<file path="config.mk">
export PLATFORM = ihp-sg13g2
export DESIGN_NAME = shift_add_sequencer
export DESIGN_NICKNAME = d
export VERILOG_FILES = /design/src/rtl/multiplier_pkg.sv /design/src/rtl/shift_add_sequencer.sv
export SDC_FILE = /design/constraint.sdc
export NUM_CORES = 1
export LEC_CHECK = 0
export BUFFER_PORTS_ARGS = -buffer_cell sg13g2_buf_2
export CORE_MARGIN = 30
export CORE_UTILIZATION = 40
export CTS_CLUSTER_DIAMETER = 200
export DETAILED_ROUTE_END_ITERATION = 8
export GPL_TIMING_DRIVEN = 0
export SYNTH_ARGS = -nofsm -noshare
export SYNTH_HDL_FRONTEND = slang
export SYNTH_SLANG_ARGS = --single-unit
</file>
<file path="constraint.sdc">
create_clock -name clk -period 2.5 [get_ports clk]
set_clock_uncertainty 0.2 [all_clocks]
set_input_delay 0.25 -clock clk [delete_from_list [all_inputs] [get_ports clk]]
set_output_delay 0.25 -clock clk [all_outputs]
set_load 0.05 [all_outputs]
</file>
<file path="src/rtl/multiplier_pkg.sv">
// rtl/multiplier_pkg.sv - shared types and defaults for the shift-and-add multiplier
// Purpose : sequencer state encoding and the default accumulator/product width.
// Ports   : none (package).
package multiplier_pkg;

    localparam int WORD_LENGTH_DEFAULT = 16;

    typedef enum logic [1:0] {
        IDLE = 2'd0,
        RUN  = 2'd1,
        DONE = 2'd2
    } seq_state_t;

endpackage

</file>
<file path="src/rtl/shift_add_sequencer.sv">
// rtl/shift_add_sequencer.sv - shift-and-add unsigned multiplier controller around an external adder
// Purpose : multiplies two Word_Length/2-bit unsigned operands, one partial product per cycle,
//           using a sibling combinational adder stage for every accumulation.
// Ports   : clk, reset (sync, active-high)
//           Start / Ready            operand handshake, Multiplicand / Multiplier latched on accept
//           Add_Operand / Acc_Value  operands presented to the adder (Data_Add / Data_Input)
//           Adder_Result             adder Data_Output, consumed in the same cycle
//           Done / Product           one-cycle completion pulse and held product
module shift_add_sequencer
    import multiplier_pkg::*;
#(
    parameter int Word_Length = WORD_LENGTH_DEFAULT
) (
    input  logic                       clk,
    input  logic                       reset,
    input  logic                       Start,
    input  logic [Word_Length/2-1:0]   Multiplicand,
    input  logic [Word_Length/2-1:0]   Multiplier,
    input  logic [Word_Length-1:0]     Adder_Result,
    output logic [Word_Length-1:0]     Add_Operand,
    output logic [Word_Length-1:0]     Acc_Value,
    output logic                       Ready,
    output logic                       Done,
    output logic [Word_Length-1:0]     Product
);

    localparam int Operand_Length = Word_Length / 2;
    localparam int Count_Width    = $clog2(Operand_Length + 1);
    localparam logic [Count_Width-1:0] LAST_COUNT = Count_Width'(Operand_Length - 1);

    if (Word_Length % 2 != 0) begin : g_bad_width
        $error("shift_add_sequencer: Word_Length must be even");
    end

    seq_state_t                 state_q;
    logic [Word_Length-1:0]     mcand_q;
    logic [Operand_Length-1:0]  mplr_q;
    logic [Word_Length-1:0]     acc_q;
    logic [Word_Length-1:0]     acc_d;
    logic [Count_Width-1:0]     count_q;
    logic [Word_Length-1:0]     product_q;
    logic                       done_q;
    logic                       ready_q;

    // The adder returns Data_Add when both inputs are equal; the accumulator is always a sum of
    // strictly smaller shifted multiplicands, so equality only happens at 0+0 and needs no fixup.
    always_comb begin
        acc_d = acc_q;
        if (mplr_q[0]) begin
            acc_d = Adder_Result;
        end
    end

    always_ff @(posedge clk) begin
        if (reset) begin
            state_q   <= IDLE;
            mcand_q   <= '0;
            mplr_q    <= '0;
            acc_q     <= '0;
            count_q   <= '0;
            product_q <= '0;
            done_q    <= 1'b0;
            ready_q   <= 1'b1;
        end else begin
            case (state_q)
                IDLE: begin
                    done_q <= 1'b0;
                    if (Start) begin
                        mcand_q <= {{Operand_Length{1'b0}}, Multiplicand};
                        mplr_q  <= Multiplier;
                        acc_q   <= '0;
                        count_q <= '0;
                        ready_q <= 1'b0;
                        state_q <= RUN;
                    end
                end
                RUN: begin
                    acc_q   <= acc_d;
                    mcand_q <= mcand_q << 1;
                    mplr_q  <= mplr_q >> 1;
                    count_q <= count_q + Count_Width'(1);
                    // Final partial product: publish the just-computed sum so Product is valid
                    // in the same cycle Done is high.
                    if (count_q == LAST_COUNT) begin
                        product_q <= acc_d;
                        done_q    <= 1'b1;
                        state_q   <= DONE;
                    end
                end
                DONE: begin
                    done_q  <= 1'b0;
                    ready_q <= 1'b1;
                    state_q <= IDLE;
                end
                default: begin
                    done_q  <= 1'b0;
                    ready_q <= 1'b1;
                    state_q <= IDLE;
                end
            endcase
        end
    end

    assign Add_Operand = mcand_q;
    assign Acc_Value   = acc_q;
    assign Ready       = ready_q;
    assign Done        = done_q;
    assign Product     = product_q;

endmodule

</file>
[Word level (Yosys, flattened, before mapping)]
Cells that the tools add are included.
Operators by class
  bitwise operators: 1
  multipliers: 0
  order comparisons: 0
  mux-type cells: 14
  divide/modulo/power cells: 0
  reductions and logical operators: 7
  shift-type cells: 0
  add/sub/neg operators: 1
  equality and inequality tests: 4
Operators with widths (count)
  one-hot mux 16 bit (2 select lines): 2
  2-to-1 mux 16 bit: 3
  one-hot mux 8 bit (2 select lines): 1
  2-to-1 mux 8 bit: 1
  one-hot mux 4 bit (2 select lines): 1
  AND reduction 2 bit: 4
  adder 4 x 1 -> 4 bit (second input constant): 1
  equality test 4 x 3 -> 1 bit (second input constant): 1
  2-to-1 mux 2 bit: 2
  2-to-1 mux 4 bit: 1
  inequality test 2 bit (second input constant): 2
  one-hot mux 2 bit (2 select lines): 1
  equality test 2 x 1 -> 1 bit (second input constant): 1
  zero test 2 bit: 1
  one-hot mux 1 bit (2 select lines): 1
  nonzero test 2 bit: 1
  OR reduction 2 bit: 1
  2-to-1 mux 1 bit: 1
  NOT 1 bit: 1
Storage, ports and cells
  memory bits (read-only): 0
  input port bits: 35
  register bits after elaboration: 64
  output and inout port bits: 50
  memory bits (writable): 0
  bits in latches: 0
  memories: 0

[Longest topological paths before layout]
Gate-level depths: netlist of run 1.
  word-level depth: 3
  gate-level depth with buffers: 6
  gate-level depth less buffers: 3

[Least setup slack after synthesis of run 1]
Ideal clock, no wire load.
  path kind: register to register
  start: register count_q[1]
  end: register product_q[10] (netlist: Product[10])
  setup slack: 1.389 ns
  cell stages (with the launch flop): 6
  path buffers: 2
  clock period less this slack: 1.111 ns
  data required time: 2.182 ns
  data arrival time: 0.793 ns
  setup time: 0.118 ns
  cell sequence: dfrbpq_1 nand3_1 or3_1 buf_4 buf_8 mux2_1
Between the ends
  word-level cells in the longest chain between the ends: 2
RTL lines
  start, declared: RTL line shift_add_sequencer.sv:40  | logic [Count_Width-1:0] count_q;
  start signal, assigned: RTL line shift_add_sequencer.sv:81  | count_q <= count_q + Count_Width'(1);
  equality test 4 x 3 -> 1 bit: RTL line shift_add_sequencer.sv:84  | if (count_q == LAST_COUNT) begin
  AND reduction 2 bit (no line)
  end signal, assigned: RTL line shift_add_sequencer.sv:61  | product_q <= '0;
  end signal, assigned: RTL line shift_add_sequencer.sv:85  | product_q <= acc_d;
  end, declared: RTL line shift_add_sequencer.sv:41  | logic [Word_Length-1:0] product_q;
Every way passes these cells.
A chain may end at the register's enable or synchronous reset.

[Final worst setup path of run 1]
  start: register state_q[0]
  end: register mcand_q[4] (netlist: Add_Operand[4])
Between the ends
  word-level cells in the longest chain between the ends: 3
RTL lines
  start, declared: RTL line shift_add_sequencer.sv:35  | seq_state_t state_q;
  start signal, assigned: RTL line shift_add_sequencer.sv:56  | state_q <= IDLE;
  start signal, assigned: RTL line shift_add_sequencer.sv:74  | state_q <= RUN;
  start signal, assigned: RTL line shift_add_sequencer.sv:87  | state_q <= DONE;
  equality test 2 x 1 -> 1 bit or zero test 2 bit (tied branches): RTL line shift_add_sequencer.sv:65  | case (state_q)
  nonzero test 2 bit (no line) or inequality test 2 bit (tied branches)
  AND reduction 2 bit (no line)
  end signal, assigned: RTL line shift_add_sequencer.sv:69  | mcand_q <= {{Operand_Length{1'b0}}, Multiplicand};
  end signal, assigned: RTL line shift_add_sequencer.sv:79  | mcand_q <= mcand_q << 1;
  end, declared: RTL line shift_add_sequencer.sv:36  | logic [Word_Length-1:0] mcand_q;
Several ways; a longest one is shown, not always the timed one.

==> flow_metrics.tcl, run 1 <==
set metrics [dict create \
    total_power_mw 2.43 \
    run_status "complete, but fails checks" \
    clk_path_buf_depth 2 \
    dpl_worst_slack_ps 883 \
    setup_viol 0 \
    cellPowerDensity_mw_per_mm2 291 \
    overflow 0 \
    numPortBuffers 84 \
    min_period_over_period 0.629 \
    p_leak_nw 452 \
    synthCells 366 \
    dpl-instance-area_mm2 0.00744 \
    numCtsBuffers 17 \
    synthMuxAreaShare 0.0542 \
    drcViolationCount 0 \
    slew_violations 0 \
    crit_path_end_kind "flip-flop" \
    failed_checks "max-fanout violations" \
    drive_gt1_frac 0.194 \
    gp_congestion 0.516 \
    drv_fanout 1 \
    critPathArrivalTime_ps 1540 \
    die_w_um 183 \
    multi_input_area_mm2 0.00244 \
    io_pins 85 \
    grt_max_degree 17 \
    wl_per_cell_um 24.8 \
    dieArea_mm2 0.0334 \
    cts_tree "built" \
    vias 3133 \
    drtPass1Iterations 4 \
    r2r_start "state_q[0]$_SDFFE_PP0P_" \
    fillers 823 \
    dp.cells 540 \
    cp.depth 7 \
    clk_pin_slew_ps 30 \
    period_minus_slack_ps 1570 \
    drt_wl_total_mm 14.6 \
    cp_top_family "buffers and inverters" \
    drv_cap 0 \
    finish.net_count 626 \
    fmax_mhz 636 \
    fin_area_mm2 0.00836 \
    cts_sinks 64 \
    core_mm2 0.0148 \
    cp_slowest_stage_delay_ps 230 \
    ys_types 28 \
    worstPathMaxFanout 8 \
    worstMarginPinSlew_ps 260 \
    tap_cells 0 \
    cp_num_buf_inv 4 \
    ys_seq_area_frac 0.520 \
    grt_pass1_wl_mm 22.6 \
    hold_end "Product[15]$_SDFFE_PP0P_" \
    synth_comb_area_leader "simple AND/OR/NAND/NOR gates" \
    path_class "flip-flop to flip-flop" \
    max_slew_margin 0.896 \
    cts_setup_buffers 0 \
    layout_common_cells "buf_2 (92), dfrbpq_1 (64), tiehi (64)" \
    postRouteAntennaNets 0 \
    avgViaCountPerCell 5.32 \
    hp-start "reset" \
    place.detailed.hpwl_mm 11.5 \
    layout.area.seq_mm2 0.00314 \
    start_util 0.407 \
    hp-class "input pin to flip-flop" \
    crit_slowest_cell "dfrbpq_1" \
    tns_ps 0 \
    grt_use_total 0.0602 \
    finalNonFillerCells 589 \
    reg2reg_depth 7 \
    rows 32 \
    r2r_end "Add_Operand[4]$_SDFFE_PP0P_" \
    cp_cell_sequence "buf_2 > buf_1 > buf_2 > buf_1 > nand3b_1 > and3_1 > a221oi_1" \
    rsz0062_at_grt "false" \
    cp.required_ps 2470 \
    synthSimpleGateAreaFrac 0.220 \
    area_delta_synth_final_pct 38.7 \
    ys.warnings.count 1 \
    fin_util 0.564 \
    min_path_cells 4 \
    post_cts_resized 0 \
    synth_xor_area_frac 0 \
    r2r_slack_ps 930 \
    fin_ws_ps 928 \
    cts_root_buf "buf_4" \
    whs_ps 38.1 \
    drtIter0Drc 140 \
    die_y_um 183 \
    grt_pass1_vias 3295 \
    synth_area_mm2 0.00603 \
    synth_compound_area_frac 0.131 \
    clk_latency_ps 330 \
    layout_commonest_cell "buf_2" \
    antenna_found_initial 0 \
    peakVddDrop_mv 9.79 \
    cts_max_level 4 \
    antennaDiodeCount 0 \
    ys_ff_latch 64 \
    syn_area_per_cell_um2 16.5 \
    start_kind "flip-flop" \
    hold_viol 0 \
]
[flip-flops by register name (all words and copies together), names as in the netlist]
signal and cells:
Acc_Value 16, Add_Operand 16, Product 16, mplr_q 8, count_q 4, state_q 2
Done 1, Ready 1
[kinds of logic after synthesis]
logic type | after synthesis
AOI/OAI and AO/OA | 77
and+or+nand+nor | 141
other | 1
DFF | 64
muxes | 18
buffers and inverters | 65
[metal layers]
metal | track usage | routed length [um]
Metal2 | 0.153 | 7790
Metal3 | 0.0941 | 6340
Metal4 | 0 | 506
Metal5 | 0 | 0
[how the worst max path moves through the flow]
stage / end / slack, ps / startpoint
finish: Add_Operand[4]$_SDFFE_PP0P_ / 930 / state_q[0]$_SDFFE_PP0P_
global placement: Add_Operand[7]$_SDFFE_PP0P_ / 1100 / reset
CTS: Add_Operand[4]$_SDFFE_PP0P_ / 930 / state_q[0]$_SDFFE_PP0P_
global route: Add_Operand[4]$_SDFFE_PP0P_ / 790 / state_q[0]$_SDFFE_PP0P_
floorplan: Product[10]$_SDFFE_PP0P_ / 1390 / count_q[1]$_SDFFE_PP0P_
detailed placement: Add_Operand[10]$_SDFFE_PP0P_ / 880 / reset
[Yosys cell counts]
cell type / instances / area [um^2]
dfrbpq_1: 64 / 3140
nand2_1: 41 / 298
inv_1: 35 / 191
o21ai_1: 30 / 272
a21oi_1: 28 / 254
nand3_1: 21 / 191
nor2b_1: 21 / 191
buf_1: 20 / 145
mux2_1: 18 / 327
nand2b_1: 18 / 163
a221oi_1: 14 / 203
and3_1: 14 / 178
nand3b_1: 14 / 178
buf_2: 8 / 72.6
a22oi_1: 3 / 32.5
nor2_1: 3 / 21.8
a21o_1: 2 / 25.4
nor3_1: 2 / 18.1
buf_4: 1 / 14.5
buf_8: 1 / 23.6
nand2_2: 1 / 10.9
nand2b_2: 1 / 14.5
nand4_1: 1 / 10.9
nor2b_2: 1 / 12.7
or2_1: 1 / 9.07
or3_1: 1 / 12.7
or4_1: 1 / 14.5
tiehi: 1 / 7.26
[worst register-to-register path, stage delays in order (launching register included)]
cell      delay (ps)
dfrbpq_1         230
buf_2            120
buf_1            170
buf_2            130
buf_1            170
nand3b_1         120
and3_1           110
a221oi_1         170
[what timing repair did]
item	CTS	global route
hold buffers	32	0
endpoints found under the hold margin	32	0
setup endpoints to repair	0	0
[report_power, final]
part	switching [mW]	internal (mW)	total [mW]
clock	0.281	0.481	0.762
sequential	0.0131	1.42	1.43
combinational	0.131	0.101	0.233
total	0.425	2.00	2.43
[area by class of cell]
type | count | share of cell area
plain buffers | 30 | 0.0306
flip-flops and latches | 64 | 0.375
multi-input cells | 236 | 0.292
tie cells | 64 | 0.0556
clock buffers | 17 | 0.0469
repair buffers | 143 | 0.177
inverters | 35 | 0.0228
(Power assumes the default switching activity.)
==> run 2, diff against run 1 <==
--- a/config.mk
+++ b/config.mk
@@ -11,6 +11,7 @@
 export CTS_CLUSTER_DIAMETER = 200
 export DETAILED_ROUTE_END_ITERATION = 8
 export GPL_TIMING_DRIVEN = 0
+export PLACE_DENSITY = 0.65
 export SYNTH_ARGS = -nofsm -noshare
 export SYNTH_HDL_FRONTEND = slang
 export SYNTH_SLANG_ARGS = --single-unit
==> constraint.sdc (replaced) <==
create_clock -name clk -period 1.3 [get_ports clk]
set_clock_uncertainty 0.2 [all_clocks]
set_input_delay 0.13 -clock clk [delete_from_list [all_inputs] [get_ports clk]]
set_output_delay 0.13 -clock clk [all_outputs]
set_load 0.05 [all_outputs]
==> run 2 against run 1 <==
Compared with the run above:
- the flow still finishes with violations (max-fanout violations)
- critical path depth decreased by 1
- flip-flop and latch count is the same
- via count rose by 2.6%
- largest power group unchanged
==> flow_metrics.tcl, run 2 (same netlist as run 1, synthesis figures left out) <==
set metrics [dict create \
    run_status "complete, but fails checks" \
    failed_checks "max-fanout violations" \
    metal4_length_um 345 \
    drv_fanout 1 \
    cp_cell_sequence "buf_2 > dlygate4sd3_1 > nor2b_2 > a22oi_1 > dlygate4sd3_1 > o21ai_1" \
    cts_tree "built" \
    cp.required_ps 1300 \
    peakVddDrop_mv 18.9 \
    routed-wl-metal3_mm 6.35 \
    overflow 0 \
    start_kind "input pin" \
    postRouteAntennaNets 0 \
    rows 32 \
    max_slew_margin 0.919 \
    core_mm2 0.0148 \
    grt_max_degree 17 \
    hold_viol 0 \
    crit_path_end_kind "flip-flop" \
    cp_top_family "buffers and inverters" \
    place.detailed.hpwl_mm 11.5 \
    switchingPower_uw 832 \
    dr.max_layer_used "Metal4" \
    drt_wl_total_mm 15.0 \
    cp_slowest_stage_delay_ps 400 \
    dieArea_mm2 0.0334 \
    grt_pass1_vias 3327 \
    die_y_um 183 \
    crit_slowest_cell "dlygate4sd3_1" \
    fmax_mhz 780 \
    drive_gt1_frac 0.236 \
    crit_top_cell "dlygate4sd3_1" \
    p_int_mw 3.90 \
    path_class "input pin to flip-flop" \
    cellPowerDensity_mw_per_mm2 543 \
    tap_cells 0 \
    clk_latency_ps 330 \
    area_delta_synth_final_pct 44.4 \
    wl_per_cell_um 24.9 \
    cts_max_level 4 \
    hp-class "input pin to flip-flop" \
    period_minus_slack_ps 1280 \
    layout_common_cells "buf_2 (96), tiehi (64), dfrbpq_1 (59)" \
    clk_path_buf_depth 2 \
    min_period_over_period 0.986 \
    swShare 0.176 \
    cts_root_buf "buf_4" \
    slew_violations 0 \
    dp.cells 540 \
    worstPathMaxFanout 3 \
    numCtsBuffers 17 \
    vias 3214 \
    pwr-share-comb 0.106 \
    die_w_um 183 \
    pwr-share-clk 0.311 \
    p_leak_nw 440 \
    io_pins 85 \
    fillers 801 \
    seqPwrFrac 0.583 \
    finish.net_count 639 \
    drtIter0Drc 152 \
    drt-metal2-wl_mm 8.27 \
    finalNonFillerCells 602 \
    cts_sinks 64 \
    worstMarginPinSlew_ps 203 \
    avgViaCountPerCell 5.34 \
    tns_ps 0 \
    grt_pass1_wl_mm 22.8 \
    whs_ps 19.0 \
    antennaDiodeCount 0 \
    total_power_mw 4.73 \
    cp_num_buf_inv 3 \
    critPathArrivalTime_ps 1280 \
    drtPass1Iterations 4 \
    clk_pin_slew_ps 30 \
    drcViolationCount 0 \
    numPortBuffers 84 \
    drv_cap 0 \
    gp_congestion 0.516 \
    setup_viol 0 \
    antenna_found_initial 0 \
    layout_commonest_cell "buf_2" \
    start_util 0.407 \
    grt_use_total 0.0608 \
]
run 2: final timing paths:
path                                start                          end  slack, ps  depth (start not counted)
hold reg to reg         Done$_SDFFE_PP0P_            Done$_SDFFE_PP0P_        100                          2
hold / removal                      Start      state_q[0]$_SDFFE_PP0P_         20                          4
setup reg to reg  state_q[1]$_SDFFE_PP0P_  Add_Operand[0]$_SDFFE_PP0P_         40                          5
setup / recovery                    Start  Add_Operand[0]$_SDFFE_PP0P_         20                          6
run 2: stage by stage:
| step | setup WS (ps) | utilization | cell area, um^2 |
|---|---|---|---|
| after floorplan | 189 | - | 6480 |
| after global placement | -1.22 | 0.489 | 7240 |
| after detailed placement | -246 | 0.503 | 7440 |
| after CTS | 2.74 | 0.576 | 8530 |
| after global routing | -38.9 | 0.588 | 8700 |
| final | 18.7 | 0.588 | 8700 |
run 2: worst reg2reg max path, stage by stage, from the launching register on:
cell and delay (ps):
dfrbpq_2 200, buf_2 110, nor2b_2 60, a22oi_1 60, dlygate4sd3_1 400, o21ai_1 90
run 2: per-layer routing:
layer | global-route usage | up-vias
Metal1 | - | 1702
Metal2 | 0.156 | 1462
Metal3 | 0.0941 | 50
Metal4 | 0 | 0
Metal5 | 0 | -
run 2: layout make-up:
type	instances	area, um^2	share of cell area
plain buffers	26	269	0.0309
clock buffers	17	392	0.0450
inverters	35	191	0.0219
multi-input cells	236	2450	0.281
flip-flops and latches	64	3140	0.361
tie cells	64	464	0.0534
repair buffers	160	1800	0.206
run 2: repair_timing:
| item | in CTS | in global routing |
|---|---|---|
| cloned | 0 | 0 |
| setup buffers | 4 | 9 |
| endpoints found under the hold margin | 50 | 0 |
| gates resized for setup | 24 | 28 |
| pin swaps | 2 | 7 |
| endpoints found under the setup margin | 42 | 37 |
| hold buffers | 36 | 0 |
run 2: power by group through the flow:
stage                     sequential, mW  combinational (mW)  clock (mW)
after floorplan                     2.83               0.190           0
after global placement              2.78               0.363           0
after detailed placement            2.78               0.386           0
after CTS                           2.76               0.471        1.50
after global routing                2.76               0.546        1.57
final                               2.76               0.500        1.47
==> run 3, diff against run 2 <==
--- a/config.mk
+++ b/config.mk
@@ -6,12 +6,13 @@
 export NUM_CORES = 1
 export LEC_CHECK = 0
 export BUFFER_PORTS_ARGS = -buffer_cell sg13g2_buf_2
+export CAP_MARGIN = 20
 export CORE_MARGIN = 30
 export CORE_UTILIZATION = 40
 export CTS_CLUSTER_DIAMETER = 200
 export DETAILED_ROUTE_END_ITERATION = 8
 export GPL_TIMING_DRIVEN = 0
-export PLACE_DENSITY = 0.65
+export PLACE_DENSITY_LB_ADDON = 0.25
 export SYNTH_ARGS = -nofsm -noshare
 export SYNTH_HDL_FRONTEND = slang
 export SYNTH_SLANG_ARGS = --single-unit
==> run 3 against run 2 <==
Compared with the run above:
- the flow still finishes with violations (max-fanout violations)
- non-clock buffer count increased by 5
- utilization is essentially flat
- first-iteration DRC count up 7.2%
- combinational power down 1%
- cell area about the same
- wire length rose by 1.7%
- sequential share of layout area hardly changed
- global-route usage is 0.10 points higher
- die area stayed put
- register-to-register slack barely moved
- setup slack improved by 19 ps
- flip-flop and latch count is the same
==> flow_metrics.tcl, run 3 (same netlist as run 1, synthesis figures left out) <==
set metrics [dict create \
    peakVddDrop_mv 12.2 \
    cp_slowest_stage_delay_ps 400 \
    cp_top_family "buffers and inverters" \
    drtIter0Drc 163 \
    fmax_mhz 792 \
    area_delta_synth_final_pct 44.5 \
    die_w_um 183 \
    finish.net_count 644 \
    drv_cap 0 \
    dieArea_mm2 0.0334 \
    fin_area_mm2 0.00871 \
    grt_max_degree 17 \
    grt_use_total 0.0618 \
    core_mm2 0.0148 \
    grt_pass1_wl_mm 23.2 \
    wl_per_cell_um 25.1 \
    drtPass1Iterations 4 \
    antennaDiodeCount 0 \
    cellPowerDensity_mw_per_mm2 543 \
    avgViaCountPerCell 5.31 \
    gp_congestion 0.531 \
    hold_viol 0 \
    dpl-instance-area_mm2 0.00744 \
    dpl_worst_slack_ps -212 \
    cts_max_level 4 \
    cp.required_ps 1310 \
    crit_slowest_cell "dlygate4sd3_1" \
    path_class "input pin to flip-flop" \
    cts_sinks 64 \
    postRouteAntennaNets 0 \
    setup_viol 0 \
    drive_gt1_frac 0.234 \
    tns_ps 0 \
    grt_pass1_vias 3361 \
    antenna_found_initial 0 \
    cp_num_buf_inv 3 \
    place.detailed.hpwl_mm 11.6 \
    run_status "complete, but fails checks" \
    fin_ws_ps 37.3 \
    clk_path_buf_depth 2 \
    cts_root_buf "buf_4" \
    start_kind "input pin" \
    die_y_um 183 \
    critPathArrivalTime_ps 1270 \
    rows 32 \
    p_leak_nw 436 \
    worstMarginPinSlew_ps 190 \
    crit_top_cell "dlygate4sd3_1" \
    io_pins 85 \
    min_period_over_period 0.971 \
    layout_commonest_cell "buf_2" \
    overflow 0 \
    fin_util 0.588 \
    drv_fanout 1 \
    crit_path_end_kind "flip-flop" \
    hp-class "input pin to flip-flop" \
    period_minus_slack_ps 1260 \
    failed_checks "max-fanout violations" \
    max_slew_margin 0.924 \
    numPortBuffers 84 \
    clk_latency_ps 330 \
    cts_tree "built" \
    slew_violations 0 \
    clk_pin_slew_ps 30 \
    drt_wl_total_mm 15.2 \
    layout_common_cells "buf_2 (97), tiehi (64), dfrbpq_1 (60)" \
    cp_cell_sequence "buf_2 > dlygate4sd3_1 > nor2b_2 > a22oi_1 > dlygate4sd3_1 > o21ai_1" \
    drcViolationCount 0 \
    start_util 0.407 \
    tap_cells 0 \
    vias 3224 \
    worstPathMaxFanout 3 \
    numCtsBuffers 17 \
]
[run 3: timing repair]
item,in CTS,in global routing
endpoints found under the setup margin,41,40
gates resized for setup,24,24
endpoints found under the hold margin,50,0
pin swaps,2,6
hold buffers,36,0
setup buffers,6,10
[run 3: final cells by class]
| cell class | instances | area, um^2 |
|---|---|---|
| plain buffers | 28 | 270 |
| clock buffers | 17 | 392 |
| fillers | 813 | 6100 |
| inverters | 35 | 191 |
| multi-input cells | 236 | 2450 |
| flip-flops and latches | 64 | 3140 |
| tie cells | 64 | 464 |
| repair buffers | 163 | 1800 |
[run 3: path summary, 6_finish.rpt]
path | to | slack (ps) | startpoint | cells past startpoint
worst min-delay path | Product[0]$_SDFFE_PP0P_ | 20 | reset | 5
worst max-delay path | mplr_q[7]$_SDFFE_PP0P_ | 40 | Start | 6
worst min register to register | Done$_SDFFE_PP0P_ | 100 | Done$_SDFFE_PP0P_ | 2
worst max register to register | Product[14]$_SDFFE_PP0P_ | 40 | count_q[2]$_SDFFE_PP0P_ | 6
[run 3: where the power goes]
part           switching (mW)  total [mW]  internal (mW)
Sequential             0.0260        2.76           2.73
Combinational           0.261       0.495          0.233
Clock                   0.547        1.47          0.925
[run 3: worst register-to-register path: stages (launching register included)]
cell and delay [ps]:
dfrbpq_1 210, nand3_1 120, or3_1 170, buf_8 100, buf_8 80, buf_4 110
mux2_1 150
[run 3: routing by layer]
metal   global-route usage  up-vias  wire length, um
Metal1                   -     1711                -
Metal2               0.157     1455             8200
Metal3              0.0968       58             6660
Metal4                   0        0              357
Metal5                   0        -                0
[run 3: through the flow]
stage / hold WS (ps) / instances / power, mW
final: 24.1 / 607 / 4.73
after global routing: 34.3 / 607 / 4.89
after CTS: 5.97 / 599 / 4.73
after detailed placement: 93.0 / 540 / 3.17
after global placement: 87.0 / 513 / 3.14
after floorplan: 28.8 / 429 / 3.02
